$ cat config.mk
export PLATFORM = ihp-sg13g2
export DESIGN_NAME = wb_stage
export DESIGN_NICKNAME = d
export VERILOG_FILES = /design/src/rtl/wb_stage_pkg.sv /design/src/rtl/wb_side_fifo.sv /design/src/rtl/wb_stage.sv
export SDC_FILE = /design/constraint.sdc
export NUM_CORES = 1
export LEC_CHECK = 0
export BUFFER_PORTS_ARGS = -buffer_cell sg13g2_buf_2
export CAP_MARGIN = 20
export CORE_MARGIN = 24
export CORE_UTILIZATION = 25
export DETAILED_ROUTE_END_ITERATION = 8
export PLACE_DENSITY = 0.56
export SETUP_SLACK_MARGIN = 0.1
export SYNTH_ARGS = -nofsm -noshare
export SYNTH_HDL_FRONTEND = slang
export SYNTH_SLANG_ARGS = --single-unit
$ cat constraint.sdc
create_clock -name clk -period 1.4 [get_ports clk]
set_clock_uncertainty 0.1 [all_clocks]
set_input_delay 0.07 -clock clk [delete_from_list [all_inputs] [get_ports clk]]
set_output_delay 0.07 -clock clk [all_outputs]
set_load 0.02 [all_outputs]
$ cat src/rtl/wb_stage_pkg.sv
// Shared writeback-stage types: result-select and load-type encodings plus the
// MEM/WB flow bundle carried from the memory stage.
package wb_stage_pkg;

  localparam int WB_XLEN = 32;

  typedef enum logic [1:0] {
    WB_SEL_ALU  = 2'd0,
    WB_SEL_LOAD = 2'd1,
    WB_SEL_PC4  = 2'd2,
    WB_SEL_RSVD = 2'd3
  } wb_sel_e;

  typedef enum logic [2:0] {
    LT_LB  = 3'b000,
    LT_LH  = 3'b001,
    LT_LW  = 3'b010,
    LT_LBU = 3'b100,
    LT_LHU = 3'b101
  } load_type_e;

  // load_type is kept as raw funct3 so unsupported encodings survive the register
  typedef struct packed {
    logic                 reg_write;
    logic [4:0]           rd;
    wb_sel_e              wb_sel;
    logic [2:0]           load_type;
    logic [WB_XLEN-1:0]   alu_result;
    logic [WB_XLEN-1:0]   pc_plus4;
    logic [WB_XLEN-1:0]   load_data;
  } mem_wb_t;

endpackage

$ cat src/rtl/wb_side_fifo.sv
// Small FIFO holding side-unit (mul/div) results until the register-file
// write port is free; valid/ready on the push side, pop/empty on the drain side.
module wb_side_fifo #(
  parameter int DEPTH  = 2,
  parameter int DATA_W = 32
) (
  input  logic                         clk,
  input  logic                         rst_n,
  input  logic                         push_valid_i,
  output logic                         push_ready_o,
  input  logic [4:0]                   push_rd_i,
  input  logic [DATA_W-1:0]            push_data_i,
  input  logic                         pop_i,
  output logic                         empty_o,
  output logic [4:0]                   head_rd_o,
  output logic [DATA_W-1:0]            head_data_o,
  output logic [$clog2(DEPTH+1)-1:0]   count_o
);
  localparam int AW = $clog2(DEPTH);
  localparam int CW = $clog2(DEPTH + 1);

  logic [4:0]        rd_mem   [DEPTH];
  logic [DATA_W-1:0] data_mem [DEPTH];
  logic [AW-1:0]     wr_ptr_q, rd_ptr_q;
  logic [CW-1:0]     count_q;
  logic              push, pop;

  assign push_ready_o = (count_q != CW'(DEPTH));
  assign empty_o      = (count_q == '0);
  assign push         = push_valid_i & push_ready_o;
  assign pop          = pop_i & ~empty_o;
  assign head_rd_o    = rd_mem[rd_ptr_q];
  assign head_data_o  = data_mem[rd_ptr_q];
  assign count_o      = count_q;

  // Pointers wrap naturally because DEPTH is a power of two
  always_ff @(posedge clk or negedge rst_n) begin
    if (!rst_n) begin
      wr_ptr_q <= '0;
      rd_ptr_q <= '0;
      count_q  <= '0;
    end else begin
      if (push) wr_ptr_q <= wr_ptr_q + AW'(1);
      if (pop)  rd_ptr_q <= rd_ptr_q + AW'(1);
      case ({push, pop})
        2'b10:   count_q <= count_q + CW'(1);
        2'b01:   count_q <= count_q - CW'(1);
        default: count_q <= count_q;
      endcase
    end
  end

  always_ff @(posedge clk) begin
    if (push) begin
      rd_mem[wr_ptr_q]   <= push_rd_i;
      data_mem[wr_ptr_q] <= push_data_i;
    end
  end

endmodule

$ cat src/rtl/wb_stage.sv
// RV32I writeback stage: MEM/WB register, load extension, arbitration between
// pipeline and queued side-unit results for the single register-file write port.
module wb_stage
  import wb_stage_pkg::*;
#(
  parameter int XLEN       = WB_XLEN,
  parameter int SIDE_DEPTH = 2
) (
  input  logic                              clk,
  input  logic                              reset,
  input  logic                              stall,
  input  logic                              flush,
  input  logic                              in_valid,
  input  logic                              in_reg_write,
  input  logic [4:0]                        in_rd_addr,
  input  logic [1:0]                        in_wb_sel,
  input  logic [XLEN-1:0]                   in_alu_result,
  input  logic [XLEN-1:0]                   in_pc_plus4,
  input  logic [XLEN-1:0]                   in_load_data,
  input  logic [2:0]                        in_load_type,
  input  logic                              lu_valid,
  output logic                              lu_ready,
  input  logic [4:0]                        lu_rd_addr,
  input  logic [XLEN-1:0]                   lu_data,
  output logic                              RegWrite,
  output logic [4:0]                        rd_addr,
  output logic [XLEN-1:0]                   rd_data,
  output logic                              retire_valid,
  output logic [63:0]                       instret,
  output logic [$clog2(SIDE_DEPTH+1)-1:0]   side_count
);

  mem_wb_t           mw_q, mw_d, mw_in;
  logic              wb_valid_q, wb_valid_d;
  logic              done_q, done_d;
  logic [63:0]       instret_q;
  logic              pipe_fire, pipe_wr;
  logic              side_empty, side_pop, side_wr;
  logic [4:0]        side_rd;
  logic [XLEN-1:0]   side_data;
  logic [XLEN-1:0]   result;

  function automatic logic [XLEN-1:0] load_ext(input logic [2:0]      lt,
                                                input logic [1:0]      lane,
                                                input logic [XLEN-1:0] word);
    logic [7:0]  b;
    logic [15:0] h;
    case (lane)
      2'd0:    b = word[7:0];
      2'd1:    b = word[15:8];
      2'd2:    b = word[23:16];
      default: b = word[31:24];
    endcase
    h = lane[1] ? word[31:16] : word[15:0];
    case (lt)
      LT_LB:   return {{(XLEN-8){b[7]}}, b};
      LT_LH:   return {{(XLEN-16){h[15]}}, h};
      LT_LW:   return word;
      LT_LBU:  return {{(XLEN-8){1'b0}}, b};
      LT_LHU:  return {{(XLEN-16){1'b0}}, h};
      default: return '0;
    endcase
  endfunction

  always_comb begin
    mw_in.reg_write  = in_reg_write;
    mw_in.rd         = in_rd_addr;
    mw_in.wb_sel     = wb_sel_e'(in_wb_sel);
    mw_in.load_type  = in_load_type;
    mw_in.alu_result = in_alu_result;
    mw_in.pc_plus4   = in_pc_plus4;
    mw_in.load_data  = in_load_data;
  end

  // done marks an instruction that already fired while held by stall
  always_comb begin
    mw_d       = mw_q;
    wb_valid_d = wb_valid_q;
    done_d     = done_q;
    if (flush) begin
      wb_valid_d = 1'b0;
      done_d     = 1'b0;
    end else if (stall) begin
      done_d     = wb_valid_q;
    end else begin
      mw_d       = mw_in;
      wb_valid_d = in_valid;
      done_d     = 1'b0;
    end
  end

  always_ff @(posedge clk or negedge reset) begin
    if (!reset) begin
      wb_valid_q <= 1'b0;
      done_q     <= 1'b0;
      instret_q  <= '0;
    end else begin
      wb_valid_q <= wb_valid_d;
      done_q     <= done_d;
      instret_q  <= instret_q + {63'd0, pipe_fire};
    end
  end

  always_ff @(posedge clk) begin
    mw_q <= mw_d;
  end

  assign pipe_fire = wb_valid_q & ~done_q;
  assign pipe_wr   = pipe_fire & mw_q.reg_write & (mw_q.rd != 5'd0);

  always_comb begin
    case (mw_q.wb_sel)
      WB_SEL_ALU:  result = mw_q.alu_result;
      WB_SEL_LOAD: result = load_ext(mw_q.load_type, mw_q.alu_result[1:0], mw_q.load_data);
      WB_SEL_PC4:  result = mw_q.pc_plus4;
      default:     result = '0;
    endcase
  end

  wb_side_fifo #(
    .DEPTH  (SIDE_DEPTH),
    .DATA_W (XLEN)
  ) u_side_fifo (
    .clk          (clk),
    .rst_n        (reset),
    .push_valid_i (lu_valid),
    .push_ready_o (lu_ready),
    .push_rd_i    (lu_rd_addr),
    .push_data_i  (lu_data),
    .pop_i        (side_pop),
    .empty_o      (side_empty),
    .head_rd_o    (side_rd),
    .head_data_o  (side_data),
    .count_o      (side_count)
  );

  // Side entries drain only into cycles the pipeline leaves free; x0 entries vanish
  assign side_pop = ~side_empty & ~pipe_wr;
  assign side_wr  = side_pop & (side_rd != 5'd0);

  always_comb begin
    RegWrite = 1'b0;
    rd_addr  = '0;
    rd_data  = '0;
    if (pipe_wr) begin
      RegWrite = 1'b1;
      rd_addr  = mw_q.rd;
      rd_data  = result;
    end else if (side_wr) begin
      RegWrite = 1'b1;
      rd_addr  = side_rd;
      rd_data  = side_data;
    end
  end

  assign retire_valid = pipe_fire;
  assign instret      = instret_q;

endmodule

$ cat ihp-sg13g2_excerpts/config.mk
# From ihp-sg13g2/config.mk (excerpt)
# A value set with ?= is a default, which the design's own settings replace.
export DONT_USE_CELLS += \
sg13g2_lgcp_1 \
sg13g2_sighold \
sg13g2_slgcp_1 \
sg13g2_dfrbp_2
export IO_PLACER_V ?= Metal2
export IO_PLACER_H ?= Metal3
export CORE_MARGIN ?= 17.5
export PLACE_DENSITY ?= 0.65
export MIN_ROUTING_LAYER    ?= Metal2
export MAX_ROUTING_LAYER    ?= Metal5
$ cat ihp-sg13g2_excerpts/tech.lef
# From ihp-sg13g2/lef/sg13g2_tech.lef (excerpt)
LAYER Metal2
  TYPE ROUTING ;
  DIRECTION VERTICAL ;
  PITCH 0.48 ;
  WIDTH 0.20 ;
END Metal2
LAYER Metal3
  TYPE ROUTING ;
  DIRECTION HORIZONTAL ;
  PITCH 0.42 ;
  WIDTH 0.20 ;
END Metal3
LAYER Metal4
  TYPE ROUTING ;
  DIRECTION VERTICAL ;
  PITCH 0.48 ;
  WIDTH 0.20 ;
END Metal4
LAYER Metal5
  TYPE ROUTING ;
  DIRECTION HORIZONTAL ;
  PITCH 0.42 ;
  WIDTH 0.20 ;
END Metal5
# From ihp-sg13g2/lef/sg13g2_stdcell.lef (excerpt)
SITE CoreSite
  CLASS CORE ;
  SIZE 0.48 BY 3.78 ;
END CoreSite
$ cat ihp-sg13g2_excerpts/setRC.tcl
# From ihp-sg13g2/setRC.tcl (excerpt)
# kohm/um and pF/um, for estimates until the routed wires are extracted.
set_layer_rc -layer Metal2 -resistance 2.53519E-03 -capacitance 1.69121E-04
set_layer_rc -layer Metal3 -resistance 1.54329E-03 -capacitance 1.82832E-04
set_layer_rc -layer Metal4 -resistance 6.31424E-04 -capacitance 1.66454E-04
set_layer_rc -layer Metal5 -resistance 6.84051E-04 -capacitance 8.57431E-05
set_wire_rc -signal -resistance 2.07259E-03 -capacitance 1.73072E-04
set_wire_rc -clock -resistance 2.48603E-03 -capacitance 1.44812E-04
$ cat ihp-sg13g2_excerpts/cells.lib
/* Parts of the Liberty data used for synthesis and timing (excerpt, values as in the source).
   Cells: for some kinds of gate, the type with the most total area after synthesis of run 1. Some
   cells of the worst setup path after synthesis of run 1 are included. Delay tables are given for
   some arcs of that path, cut to the rows and columns near its slews and loads. Of an arc's
   conditions, only those that set its delay on the path are kept. Everything else is left out. */
/* ihp-sg13g2/lib/sg13g2_stdcell_typ_1p20V_25C.lib */
library (sg13g2_stdcell_typ_1p20V_25C) {
  delay_model : table_lookup;
  capacitive_load_unit (1,pf);
  leakage_power_unit : "1pW";
  time_unit : "1ns";
  voltage_unit : "1V";
  nom_temperature : 25;
  nom_voltage : 1.2;
  operating_conditions (sg13g2_stdcell_typ_1p20V_25C) {
    process : 1;
    temperature : 25;
    voltage : 1.2;
  }
  lu_table_template (TIMING_DELAY_7x7ds1) {
    variable_1 : input_net_transition;
    variable_2 : total_output_net_capacitance;
  }
  cell (sg13g2_and4_1) {
    area : 14.5152;
    pin (X) {
      direction : "output";
      function : "(A*B*C*D)";
      timing () {
        related_pin : "C";
        timing_sense : positive_unate;
        timing_type : combinational;
        cell_rise (TIMING_DELAY_7x7ds1) {
          index_1 ("0.0186, 0.0966");
          index_2 ("0.001, 0.0234");
          values ( \
            "0.135677, 0.218892", \
            "0.163985, 0.247489" \
          );
        }
      }
    }
    pin (A) {
      direction : "input";
      capacitance : 0.00236977;
    }
    pin (B) {
      direction : "input";
      capacitance : 0.00249579;
    }
    pin (C) {
      direction : "input";
      capacitance : 0.00249119;
    }
    pin (D) {
      direction : "input";
      capacitance : 0.00249915;
    }
  }
  cell (sg13g2_buf_8) {
    area : 23.5872;
    pin (X) {
      direction : "output";
      function : "A";
      timing () {
        related_pin : "A";
        timing_sense : positive_unate;
        timing_type : combinational;
        cell_rise (TIMING_DELAY_7x7ds1) {
          index_1 ("0.0186, 0.0966");
          index_2 ("0.001, 0.1872");
          values ( \
            "0.0558704, 0.128711", \
            "0.0936785, 0.167695" \
          );
        }
      }
    }
    pin (A) {
      direction : "input";
      capacitance : 0.00856578;
    }
  }
  cell (sg13g2_dfrbpq_1) {
    area : 48.9888;
    cell_leakage_power : 510.516;
    pin (Q) {
      direction : "output";
      function : "IQ";
      timing () {
        related_pin : "CLK";
        timing_sense : non_unate;
        timing_type : rising_edge;
        cell_rise (TIMING_DELAY_7x7ds1) {
          index_1 ("0.0186, 0.0966");
          index_2 ("0.001, 0.0234, 0.039");
          values ( \
            "0.156312, 0.221556, 0.264872", \
            "0.193883, 0.259702, 0.303134" \
          );
        }
      }
    }
    pin (CLK) {
      direction : "input";
      capacitance : 0.00276968;
    }
    pin (D) {
      direction : "input";
      capacitance : 0.00141962;
    }
    pin (RESET_B) {
      direction : "input";
      capacitance : 0.00508666;
    }
    ff (IQ,IQN) {
      clear : "RESET_B'";
      clocked_on : "CLK";
      next_state : "D";
    }
  }
  cell (sg13g2_mux2_1) {
    area : 18.144;
    cell_leakage_power : 246.339;
    pin (X) {
      direction : "output";
      function : "(!S*A0)+(S*A1)";
    }
    pin (A0) {
      direction : "input";
      capacitance : 0.00278055;
    }
    pin (A1) {
      direction : "input";
      capacitance : 0.00288461;
    }
    pin (S) {
      direction : "input";
      capacitance : 0.00505031;
    }
  }
  cell (sg13g2_nand4_1) {
    area : 10.8864;
    pin (Y) {
      direction : "output";
      function : "!(A*B*C*D)";
      timing () {
        related_pin : "D";
        timing_sense : negative_unate;
        timing_type : combinational;
        cell_fall (TIMING_DELAY_7x7ds1) {
          index_1 ("0.0186, 0.0966, 0.174");
          index_2 ("0.001, 0.0234");
          values ( \
            "0.0829563, 0.26089", \
            "0.108794, 0.289985", \
            "0.1265, 0.313436" \
          );
        }
      }
    }
    pin (A) {
      direction : "input";
      capacitance : 0.00287103;
    }
    pin (B) {
      direction : "input";
      capacitance : 0.00301034;
    }
    pin (C) {
      direction : "input";
      capacitance : 0.00302907;
    }
    pin (D) {
      direction : "input";
      capacitance : 0.00299934;
    }
  }
  cell (sg13g2_xnor2_1) {
    area : 14.5152;
    cell_leakage_power : 194.767;
    pin (Y) {
      direction : "output";
      function : "!(A^B)";
      timing () {
        related_pin : "B";
        timing_sense : positive_unate;
        timing_type : combinational;
        when : "A";
        cell_fall (TIMING_DELAY_7x7ds1) {
          index_1 ("0.0966, 0.174");
          index_2 ("0.001, 0.0234");
          values ( \
            "0.103958, 0.197621", \
            "0.124748, 0.219568" \
          );
        }
      }
    }
    pin (A) {
      direction : "input";
      capacitance : 0.00562179;
    }
    pin (B) {
      direction : "input";
      capacitance : 0.00508831;
    }
  }
}
# The excerpt's cells in the synthesized netlist of run 1
# synth_cell_usage
cell,count,total_area_um2
dfrbpq_1,251,12296.2
mux2_1,242,4390.8
xnor2_1,53,769.3
nand4_1,15,163.3
and4_1,7,101.6
buf_8,2,47.2
other types (25),421,3808.5
all cells,991,21576.9

# Worst setup path after synthesis of run 1, arc by arc
# No wires, ideal clock.
# synth_launch
path_type,flip-flop to flip-flop
launch_clk_at_ns,0.0000
# synth_path_arcs
cell,pins,edge_in_out,in_slew_ns,load_cap_pF,arc_delay_ns,out_arrival_ns
dfrbpq_1,CLK -> Q,rise -> rise,0.0000,0.0337,0.2410,0.2410
and4_1,B -> X,rise -> rise,0.1443,0.0082,0.1988,0.4398
and4_1,C -> X,rise -> rise,0.0603,0.0023,0.1556,0.5954
buf_1,A -> X,rise -> rise,0.0377,0.0234,0.1235,0.7189
and4_1,A -> X,rise -> rise,0.1036,0.0087,0.1749,0.8938
buf_8,A -> X,rise -> rise,0.0639,0.0260,0.0877,0.9815
buf_16,A -> X,rise -> rise,0.0285,0.0312,0.0667,1.0482
nand4_1,D -> Y,rise -> fall,0.0222,0.0051,0.1165,1.1647
xnor2_1,B -> Y,fall -> fall,0.1192,0.0014,0.1118,1.2766
# synth_path_end
t_arrival_ns,1.2766
required_time_ns,1.1753
slack_ns,-0.1013

==> flow_summary.ini, run 1 <==
[grt]
grt_pass1_vias = 10463
antenna_found_initial = 0
grt-ovfl-total = 0
grt_max_degree = 9
grt_pass1_wl_um = 82700
grt_usage_pct = 6.34

[sta]
hold_viol = 0
slew_viol_final = 0
setup_tns_ns = -6.32
fanout_violations = 0
max_slew_margin_pct = 88.9
setup_violations = 61
post-route-min-period_ns = 1.61
finalWorstSetupSlack_ns = -0.206
fmax_mhz = 623
rsz0062_at_grt = yes
tightest_slew_ns = 0.278
hold_ws_ns = 0.0830
finalCritPeriodShare_pct = 115

[final_layout]
layout.nets = 1908
diodes = 0
synthToLayoutAreaGrowth_pct = 47.8
final_cell_area_um2 = 31900
drive_gt1_share_pct = 26.7

[clock_tree]
numCtsBuffers = 41
path_clk_slew_ns = 0.02
cts_tree = done
insertion_delay_ns = 0.26
cts-root-to-sink-buffers = 3
htreeDepth = 3
root_buffer = buf_16
clock_sinks = 251

[power]
leakage_nw = 3620
swShare_pct = 21.4
p_comb_share_pct = 23.4
p_switching_mw = 5.30
p_per_area_nw_per_um2 = 776
power.share.clock_pct = 26.4
intPower_mw = 19.5
seq_power_share_pct = 50.2
max-vdd-ir-drop_uv = 13500

[critical_path]
startpoint_type = register
end_kind = output pin
crit_type = register to output pin
cp_slowest_stage_delay_ns = 0.18
path_cells = nand3b_1, a21oi_1, buf_2, nand3_1, buf_1, buf_2, buf_8, o21ai_1, buf_2
cp_data_arrival_time_ns = 1.44
cpMaxStageDelayCell = dfrbpq_2
cp.required_ns = 1.23
worst-path-max-fanout = 7
crit_top_cell = buf_2

[placed_design]
port_buffers = 255
place_area_um2 = 26400
place_congestion = 0.561
hpwl_um = 44900
preCtsSetupSlack_ns = -0.0796

[floorplanning]
start_util_pct = 25.2
tap_cells = 0
dieWidth_um = 342
chipHeight_um = 342
io_pins = 256
die_area_um2 = 117000
core_um2 = 85500
rows = 77

[detailed_routing]
vias = 9522
vias_per_cell = 5.41
drtAntennaViolNets = 0
drc = 0
wire_per_inst_um = 32.6
drt-total-wl_um = 57400
drtIter0Drc = 477
first_pass_iters = 4

[synthesis]
avgSynthCellArea_um2 = 21.8
synthFlopType = dfrbpq_1
syn_area_um2 = 21600
yosysUniqueCellTypes = 31
syn_inst = 991
synthTopCellsByCount = 251 x dfrbpq_1, 242 x mux2_1, 62 x nand2_1
yosys_register_bits = 251
seq_area_frac_synth_pct = 57.0
synth_top_area_cell = dfrbpq_1
synthTopCellsByArea = dfrbpq_1 57%, mux2_1 20%, xnor2_1 3.6%
yosysMostFrequentCell = dfrbpq_1
ys_warn_count = 1
synth_top_cell_area_share_pct = 57.0

[worst_hold_path]
hold_class = input port to register

[run_status]
violations = setup timing
status = finished with violations

[flow_run]
cap_violations = 0
-- layout make-up --
class                      instances  area (um2)
sequential                       251       12300
fill                            5234       53600
inverter                          25         142
clock inverter                     2        10.9
timing repair buffer             613        7370
tie                              181        1310
multi-input combinational        645        8830
clock buffer                      42        1880
-- per-stage QoR --
step	util, %	power (mW)	std cells
floorplan	-	15.4	1171
global route	37.3	25.7	1759
CTS	36.8	24.6	1746
detailed placement	30.9	17.4	1533
finish	37.3	24.8	1759
global placement	30.9	17.4	1533
-- metal layers --
metal / global-route usage [%] / wire length, um / vias up
Metal1: - / - / 5084
Metal2: 15.2 / 30100 / 4340
Metal3: 10.5 / 26100 / 98
Metal5: 0 / 0 / -
Metal4: 0.167 / 1140 / 0
-- timing repair --
action / in CTS / in global routing
hold buffers: 150 / 0
pin swaps: 46 / 18
resized for setup: 95 / 47
gates cloned: 0 / 0
setup buffers: 19 / 13
endpoints found under the setup margin: 109 / 124
hold endpoints to repair: 188 / 0
-- cells by family after synthesis --
kind of cell | share of synthesized area (%)
compound gates | 5.59
xor+xnor | 4.44
buf+inv | 3.36
flops | 57.0
mux | 20.3
other cells | 0.0336
simple gates | 9.24
-- placed cells by master (no fill, tap or decap), types with 6 or more instances in the layout --
| master | netlist | routed |
|---|---|---|
| buf_2 | 9 | 269 |
| mux2_1 | 242 | 242 |
| dfrbpq_1 | 251 | 231 |
| tiehi | 1 | 181 |
| dlygate4sd3_1 | 0 | 150 |
| buf_1 | 57 | 123 |
| buf_8 | 2 | 56 |
| xnor2_1 | 53 | 53 |
| a22oi_1 | 46 | 46 |
| nand3_1 | 43 | 43 |
| nand2_1 | 62 | 43 |
| o21ai_1 | 43 | 43 |
| buf_16 | 1 | 43 |
| inv_1 | 25 | 24 |
| dfrbpq_2 | 0 | 20 |
| nand2_2 | 0 | 19 |
| and2_1 | 19 | 17 |
| a21oi_2 | 0 | 16 |
| nand4_1 | 15 | 15 |
| buf_4 | 0 | 14 |
| xor2_1 | 13 | 13 |
| a21oi_1 | 29 | 13 |
| nand2b_1 | 17 | 12 |
| and3_1 | 13 | 11 |
| nor2_1 | 12 | 9 |
| nor4_2 | 3 | 7 |
| nand2b_2 | 1 | 6 |
-- worst max-delay path, delay by kind of cell (launching register included) --
family	cells	cell delay, ns
flip-flops	1	0.18
buffers and inverters	5	0.52
AND/OR/NAND/NOR	2	0.28
AO/OA/AOI/OAI	2	0.19
-- power by group through the flow --
stage / Combinational, mW / Clock [mW] / Sequential (mW)
3_5_place_dp: 4.92 / 0 / 12.5
2_1_floorplan: 3.14 / 0 / 12.3
6_report: 5.79 / 6.53 / 12.4
4_1_cts: 5.54 / 6.62 / 12.4
3_3_place_gp: 4.92 / 0 / 12.5
5_1_grt: 6.23 / 6.92 / 12.6
-- registers in the layout, indices dropped and copies added, names as in the netlist --
signal,cells
instret,64
u_side_fifo.wr_ptr_q,1
mw_q,107
u_side_fifo.rd_mem,10
u_side_fifo.rd_ptr_q,1
done_q,1
wb_valid_q,1
u_side_fifo.count_o,2
u_side_fifo.data_mem,64
-- worst paths after layout --
path                       startpoint          end  slack, ns  depth (start not counted)
min in group asynchronous       reset  instret[19]       0.34                          2
hold / removal                  stall     mw_q[65]       0.08                          5
setup / recovery           wb_valid_q   rd_data[3]      -0.21                          9
hold reg to reg            instret[3]   instret[3]       0.18                          1
max in group asynchronous       reset  instret[63]       0.41                          4
setup reg to reg               done_q  instret[63]      -0.06                          9
Power figures use the tool's default switching activity.
==> run 2, diff against run 1 <==
- PLACE_DENSITY: 0.56 -> 0.55
- clock period: 1.4 -> 1.96 ns (I/O delays scaled with it)
==> flow_summary.ini, run 2 (synthesized netlist as in run 1, its figures left out) <==
[sta]
rsz0062_at_grt = yes
setup_tns_ns = 0
finalCritPeriodShare_pct = 87.0
hold_viol = 0
max_slew_margin_pct = 85.8
slew_viol_final = 0
setup_violations = 0
tightest_slew_ns = 0.356
fmax_mhz = 586
fanout_violations = 0
post-route-min-period_ns = 1.71

[placed_design]
hpwl_um = 44900
port_buffers = 255
place_congestion = 0.549
place_inst = 1454

[critical_path]
critPathCapture = rd_data[5]
crit_type = register to output pin
end_kind = output pin
path_cells = buf_8, buf_8, and2_1, a21oi_1, o21ai_1, a22oi_1, o21ai_1, buf_2
r2r_slack_ns = 0.27
cp.required_ns = 1.76
r2r-start = instret[9]
cp_data_arrival_time_ns = 1.51
worstSetupStartpoint = mw_q[65]
startpoint_type = register
reg2reg_to = instret[25]
worst-path-max-fanout = 8
cp_slowest_stage_delay_ns = 0.24
ff2ff_path_depth = 7
cpMaxStageDelayCell = o21ai_1

[final_layout]
final_common_cell = buf_2
synthToLayoutAreaGrowth_pct = 38.8
diodes = 0
mostFrequentLayoutCells = 279 x buf_2, 249 x dfrbpq_1, 242 x mux2_1, 181 x tiehi, 150 x dlygate4sd3_1
ff_latch_area_um2 = 12300
regMostFlops = mw_q
drive_gt1_share_pct = 21.0
multiInputGateArea_um2 = 8590
layout.cells.non_filler = 1653
layout.nets = 1804
nFillCells = 5367
largest_reg_flops = 107

[grt]
grt-ovfl-total = 0
grt_max_degree = 9
antenna_found_initial = 0
grt_pass1_vias = 9991
grt_usage_pct = 6.32
grt_pass1_wl_um = 81700

[detailed_routing]
drc = 0
vias = 9170
vias_per_cell = 5.55
drtIter0Drc = 440
drt-total-wl_um = 57100
drtAntennaViolNets = 0
wl_metal3_um = 26900
wire_per_inst_um = 34.5
metal4_length_um = 1020
wl_metal2_um = 29100
first_pass_iters = 4

[clock_tree]
cts-root-to-sink-buffers = 3
path_clk_slew_ns = 0.03
htreeDepth = 3
numCtsBuffers = 41
insertion_delay_ns = 0.26
cts_tree = done
clock_sinks = 251
root_buffer = buf_16

[floorplanning]
core_um2 = 85500
die_area_um2 = 117000
io_pins = 256
rows = 77
start_util_pct = 25.2
tap_cells = 0
chipHeight_um = 342
dieWidth_um = 342

[power]
p_per_area_nw_per_um2 = 576
max-vdd-ir-drop_uv = 16400
leakage_nw = 3690

[worst_hold_path]
hold_class = input port to register

[flow_run]
cap_violations = 0

[run_status]
status = complete, no violations
==> run 2: cell types whose count changed in the layout (fill, tap and decap cells not counted), moves of 10 or more <==
cell	delta
buf_8	-48
a21oi_2	-14
dfrbpq_2	-18
nand2_2	-19
nand2_1	+19
buf_4	-12
buf_1	-53
a21oi_1	+14
buf_2	+10
dfrbpq_1	+18
==> run 2: report_power, final <==
group          internal [mW]  switching [mW]
combinational           1.94            1.70
sequential              8.42           0.458
clock                   3.12            1.61
total                   13.5            3.77
==> run 2: worst max-delay path: cells and delay by family (launching register included) <==
kind | cells | cell delay [ns]
flops | 1 | 0.22
buf+inv | 3 | 0.32
compound gates | 4 | 0.64
simple gates | 1 | 0.08
==> run 2: layer usage <==
| layer | track usage, % | up-vias | part of all wire [%] |
|---|---|---|---|
| Metal4 | 0 | 0 | 1.8 |
| Metal2 | 14.8 | 4216 | 51 |
| Metal1 | - | 4856 | - |
| Metal5 | 0 | - | 0 |
| Metal3 | 10.8 | 98 | 47 |
==> run 2: repair_timing <==
action                                  in CTS  in global routing
endpoints found under the hold margin      187                  0
pin swaps                                    4                 10
endpoints found under the setup margin      32                 29
hold buffers                               150                  0
resized for setup                           10                 25
setup buffers                                3                  5
==> run 2: worst min path at each step <==
stage	from	endpoint	slack [ns]	cells past startpoint
after global placement	in_load_data[11]	mw_q[11]	0.17	3
final	flush	mw_q[104]	0.12	4
after detailed placement	in_load_data[11]	mw_q[11]	0.18	3
after floorplan	in_wb_sel[1]	mw_q[100]	0.09	2
after global routing	flush	mw_q[104]	0.08	4
after CTS	flush	mw_q[104]	0.08	4
==> run 2: cell type report <==
type                    count  share of cell area, %
inverters                  25                  0.460
multi-input cells         645                   28.7
flip-flops and latches    251                   41.1
repair buffers            509                   19.0
tie cells                 181                   4.38
clock buffers              42                   6.36
==> run 2: stage by stage <==
stage,hold slack (ns),utilization [%],instance area (um2),power (mW),worst slack (ns)
finish,0.122,35.0,30000,17.3,0.255
global route,0.0847,35.0,30000,18.0,0.0911
CTS,0.0819,34.9,29800,17.4,0.0960
detailed placement,0.177,29.7,25400,12.4,0.253
global placement,0.174,29.7,25400,12.3,0.270
floorplan,0.0936,-,22900,11.0,0.459
==> run 3, diff against run 2 <==
- PLACE_DENSITY: 0.55 -> not set
- PLACE_DENSITY_LB_ADDON: not set -> 0.3
- clock period: 1.96 -> 1.7 ns (I/O delays scaled with it)
==> flow_summary.ini, run 3 (synthesized netlist as in run 1, its figures left out) <==
[sta]
finalCritPeriodShare_pct = 96.2
fanout_violations = 0
finalWorstSetupSlack_ns = 0.0644
tightest_slew_ns = 0.264
rsz0062_at_grt = yes
setup_violations = 0
setup_tns_ns = 0
post-route-min-period_ns = 1.64
slew_viol_final = 0
fmax_mhz = 611
hold_viol = 0
max_slew_margin_pct = 89.5

[final_layout]
drive_gt1_share_pct = 24.2
regMostFlops = mw_q
final_cell_area_um2 = 31100
nFillCells = 5293
ff_latch_area_um2 = 12300
layout.nets = 1860
mostFrequentLayoutCells = 266 x buf_2, 241 x mux2_1, 237 x dfrbpq_1, 181 x tiehi, 150 x dlygate4sd3_1
synthToLayoutAreaGrowth_pct = 44.0
largest_reg_flops = 107
final_util_pct = 36.3
final_common_cell = buf_2
multiInputGateArea_um2 = 8710

[power]
leakage_nw = 3650
power_mw = 20.3
p_per_area_nw_per_um2 = 654
max-vdd-ir-drop_uv = 14000

[grt]
grt_pass1_wl_um = 81400
grt_pass1_vias = 10168
grt-ovfl-total = 0
grt_max_degree = 9
grt_usage_pct = 6.30
antenna_found_initial = 0

[floorplanning]
die_area_um2 = 117000
start_util_pct = 25.2
io_pins = 256
dieWidth_um = 342
tap_cells = 0
rows = 77
core_um2 = 85500
chipHeight_um = 342

[critical_path]
worst-path-max-fanout = 7
critPathTopFamily = buffers and inverters
end_kind = output pin
cp_slowest_stage_delay_ns = 0.19
worst-path-buf-inv = 4
crit_type = register to output pin
r2r_slack_ns = 0.20
cpMaxStageDelayCell = a21o_2
path_cells = nand3b_1, a21o_2, buf_8, nor2_2, buf_2, buf_8, a22oi_1, o21ai_1, buf_2
cp_data_arrival_time_ns = 1.45
startpoint_type = register
cp.required_ns = 1.51

[placed_design]
hpwl_um = 44300
preCtsSetupSlack_ns = 0.0534
place_area_um2 = 25600
place_congestion = 0.548
port_buffers = 255

[detailed_routing]
drc = 0
vias_per_cell = 5.41
drtIter0Drc = 385
drt-total-wl_um = 56800
first_pass_iters = 4
wire_per_inst_um = 33.2
drtAntennaViolNets = 0
vias = 9246

[clock_tree]
numCtsBuffers = 41
cts_tree = done
path_clk_slew_ns = 0.03
htreeDepth = 3
insertion_delay_ns = 0.26
cts-root-to-sink-buffers = 3
clock_sinks = 251
root_buffer = buf_16

[run_status]
status = complete, no violations

[flow_run]
cap_violations = 0

[worst_hold_path]
hold_class = input port to register
run 3: changes by cell type in the layout (fill, tap and decap cells not counted), sizes merged:
cell       change
antennanp      +1
buf           +56
run 3: through the flow:
stage | cells | hold slack, ns
global placement | 1480 | 0.165
global route | 1709 | 0.0974
CTS | 1694 | 0.0630
detailed placement | 1480 | 0.165
finish | 1710 | 0.0891
floorplan | 1171 | 0.0806
run 3: path summary, 6_finish.rpt:
check	from	endpoint	cells past startpoint
worst max-delay path	done_q	rd_data[2]	9
worst min-delay path	flush	mw_q[99]	4
worst max register to register	wb_valid_q	instret[60]	7
worst min register to register	instret[50]	instret[50]	1
max in group asynchronous	reset	u_side_fifo.rd_ptr_q	4
min in group asynchronous	reset	instret[49]	2
run 3: power by group:
group          switching (mW)  total, mW  internal [mW]
sequential              0.545       10.3           9.72
combinational            1.96       4.58           2.61
clock                    1.88       5.48           3.60
total                    4.39       20.3           15.9
run 3: what timing repair did:
item / CTS / global route
setup buffers: 22 / 15
pin swaps: 23 / 21
hold endpoints to repair: 189 / 0
gates resized for setup: 96 / 40
hold buffers: 150 / 0
setup endpoints to repair: 39 / 80
run 3: area by class of cell:
| type | instances | share of cell area, % |
|---|---|---|
| Antenna cell | 1 | 0.0175 |
| Multi-Input combinational cell | 645 | 28.0 |
| Tie cell | 181 | 4.23 |
| Inverter | 25 | 0.450 |
| Clock buffer | 42 | 6.13 |
| Timing Repair Buffer | 565 | 21.5 |
| Sequential cell | 251 | 39.7 |
run 3: tightest hold or removal path, stage by stage:
cell	delay (ns)
buf_2	0.06
nor2_1	0.05
buf_8	0.10
o21ai_1	0.08
run 3: metal layers:
layer,vias to the layer above,track usage [%],routed length (um)
Metal5,-,0,0
Metal4,0,0.102,663
Metal3,69,10.9,27000
Metal2,4203,14.5,29100
Metal1,4974,-,-
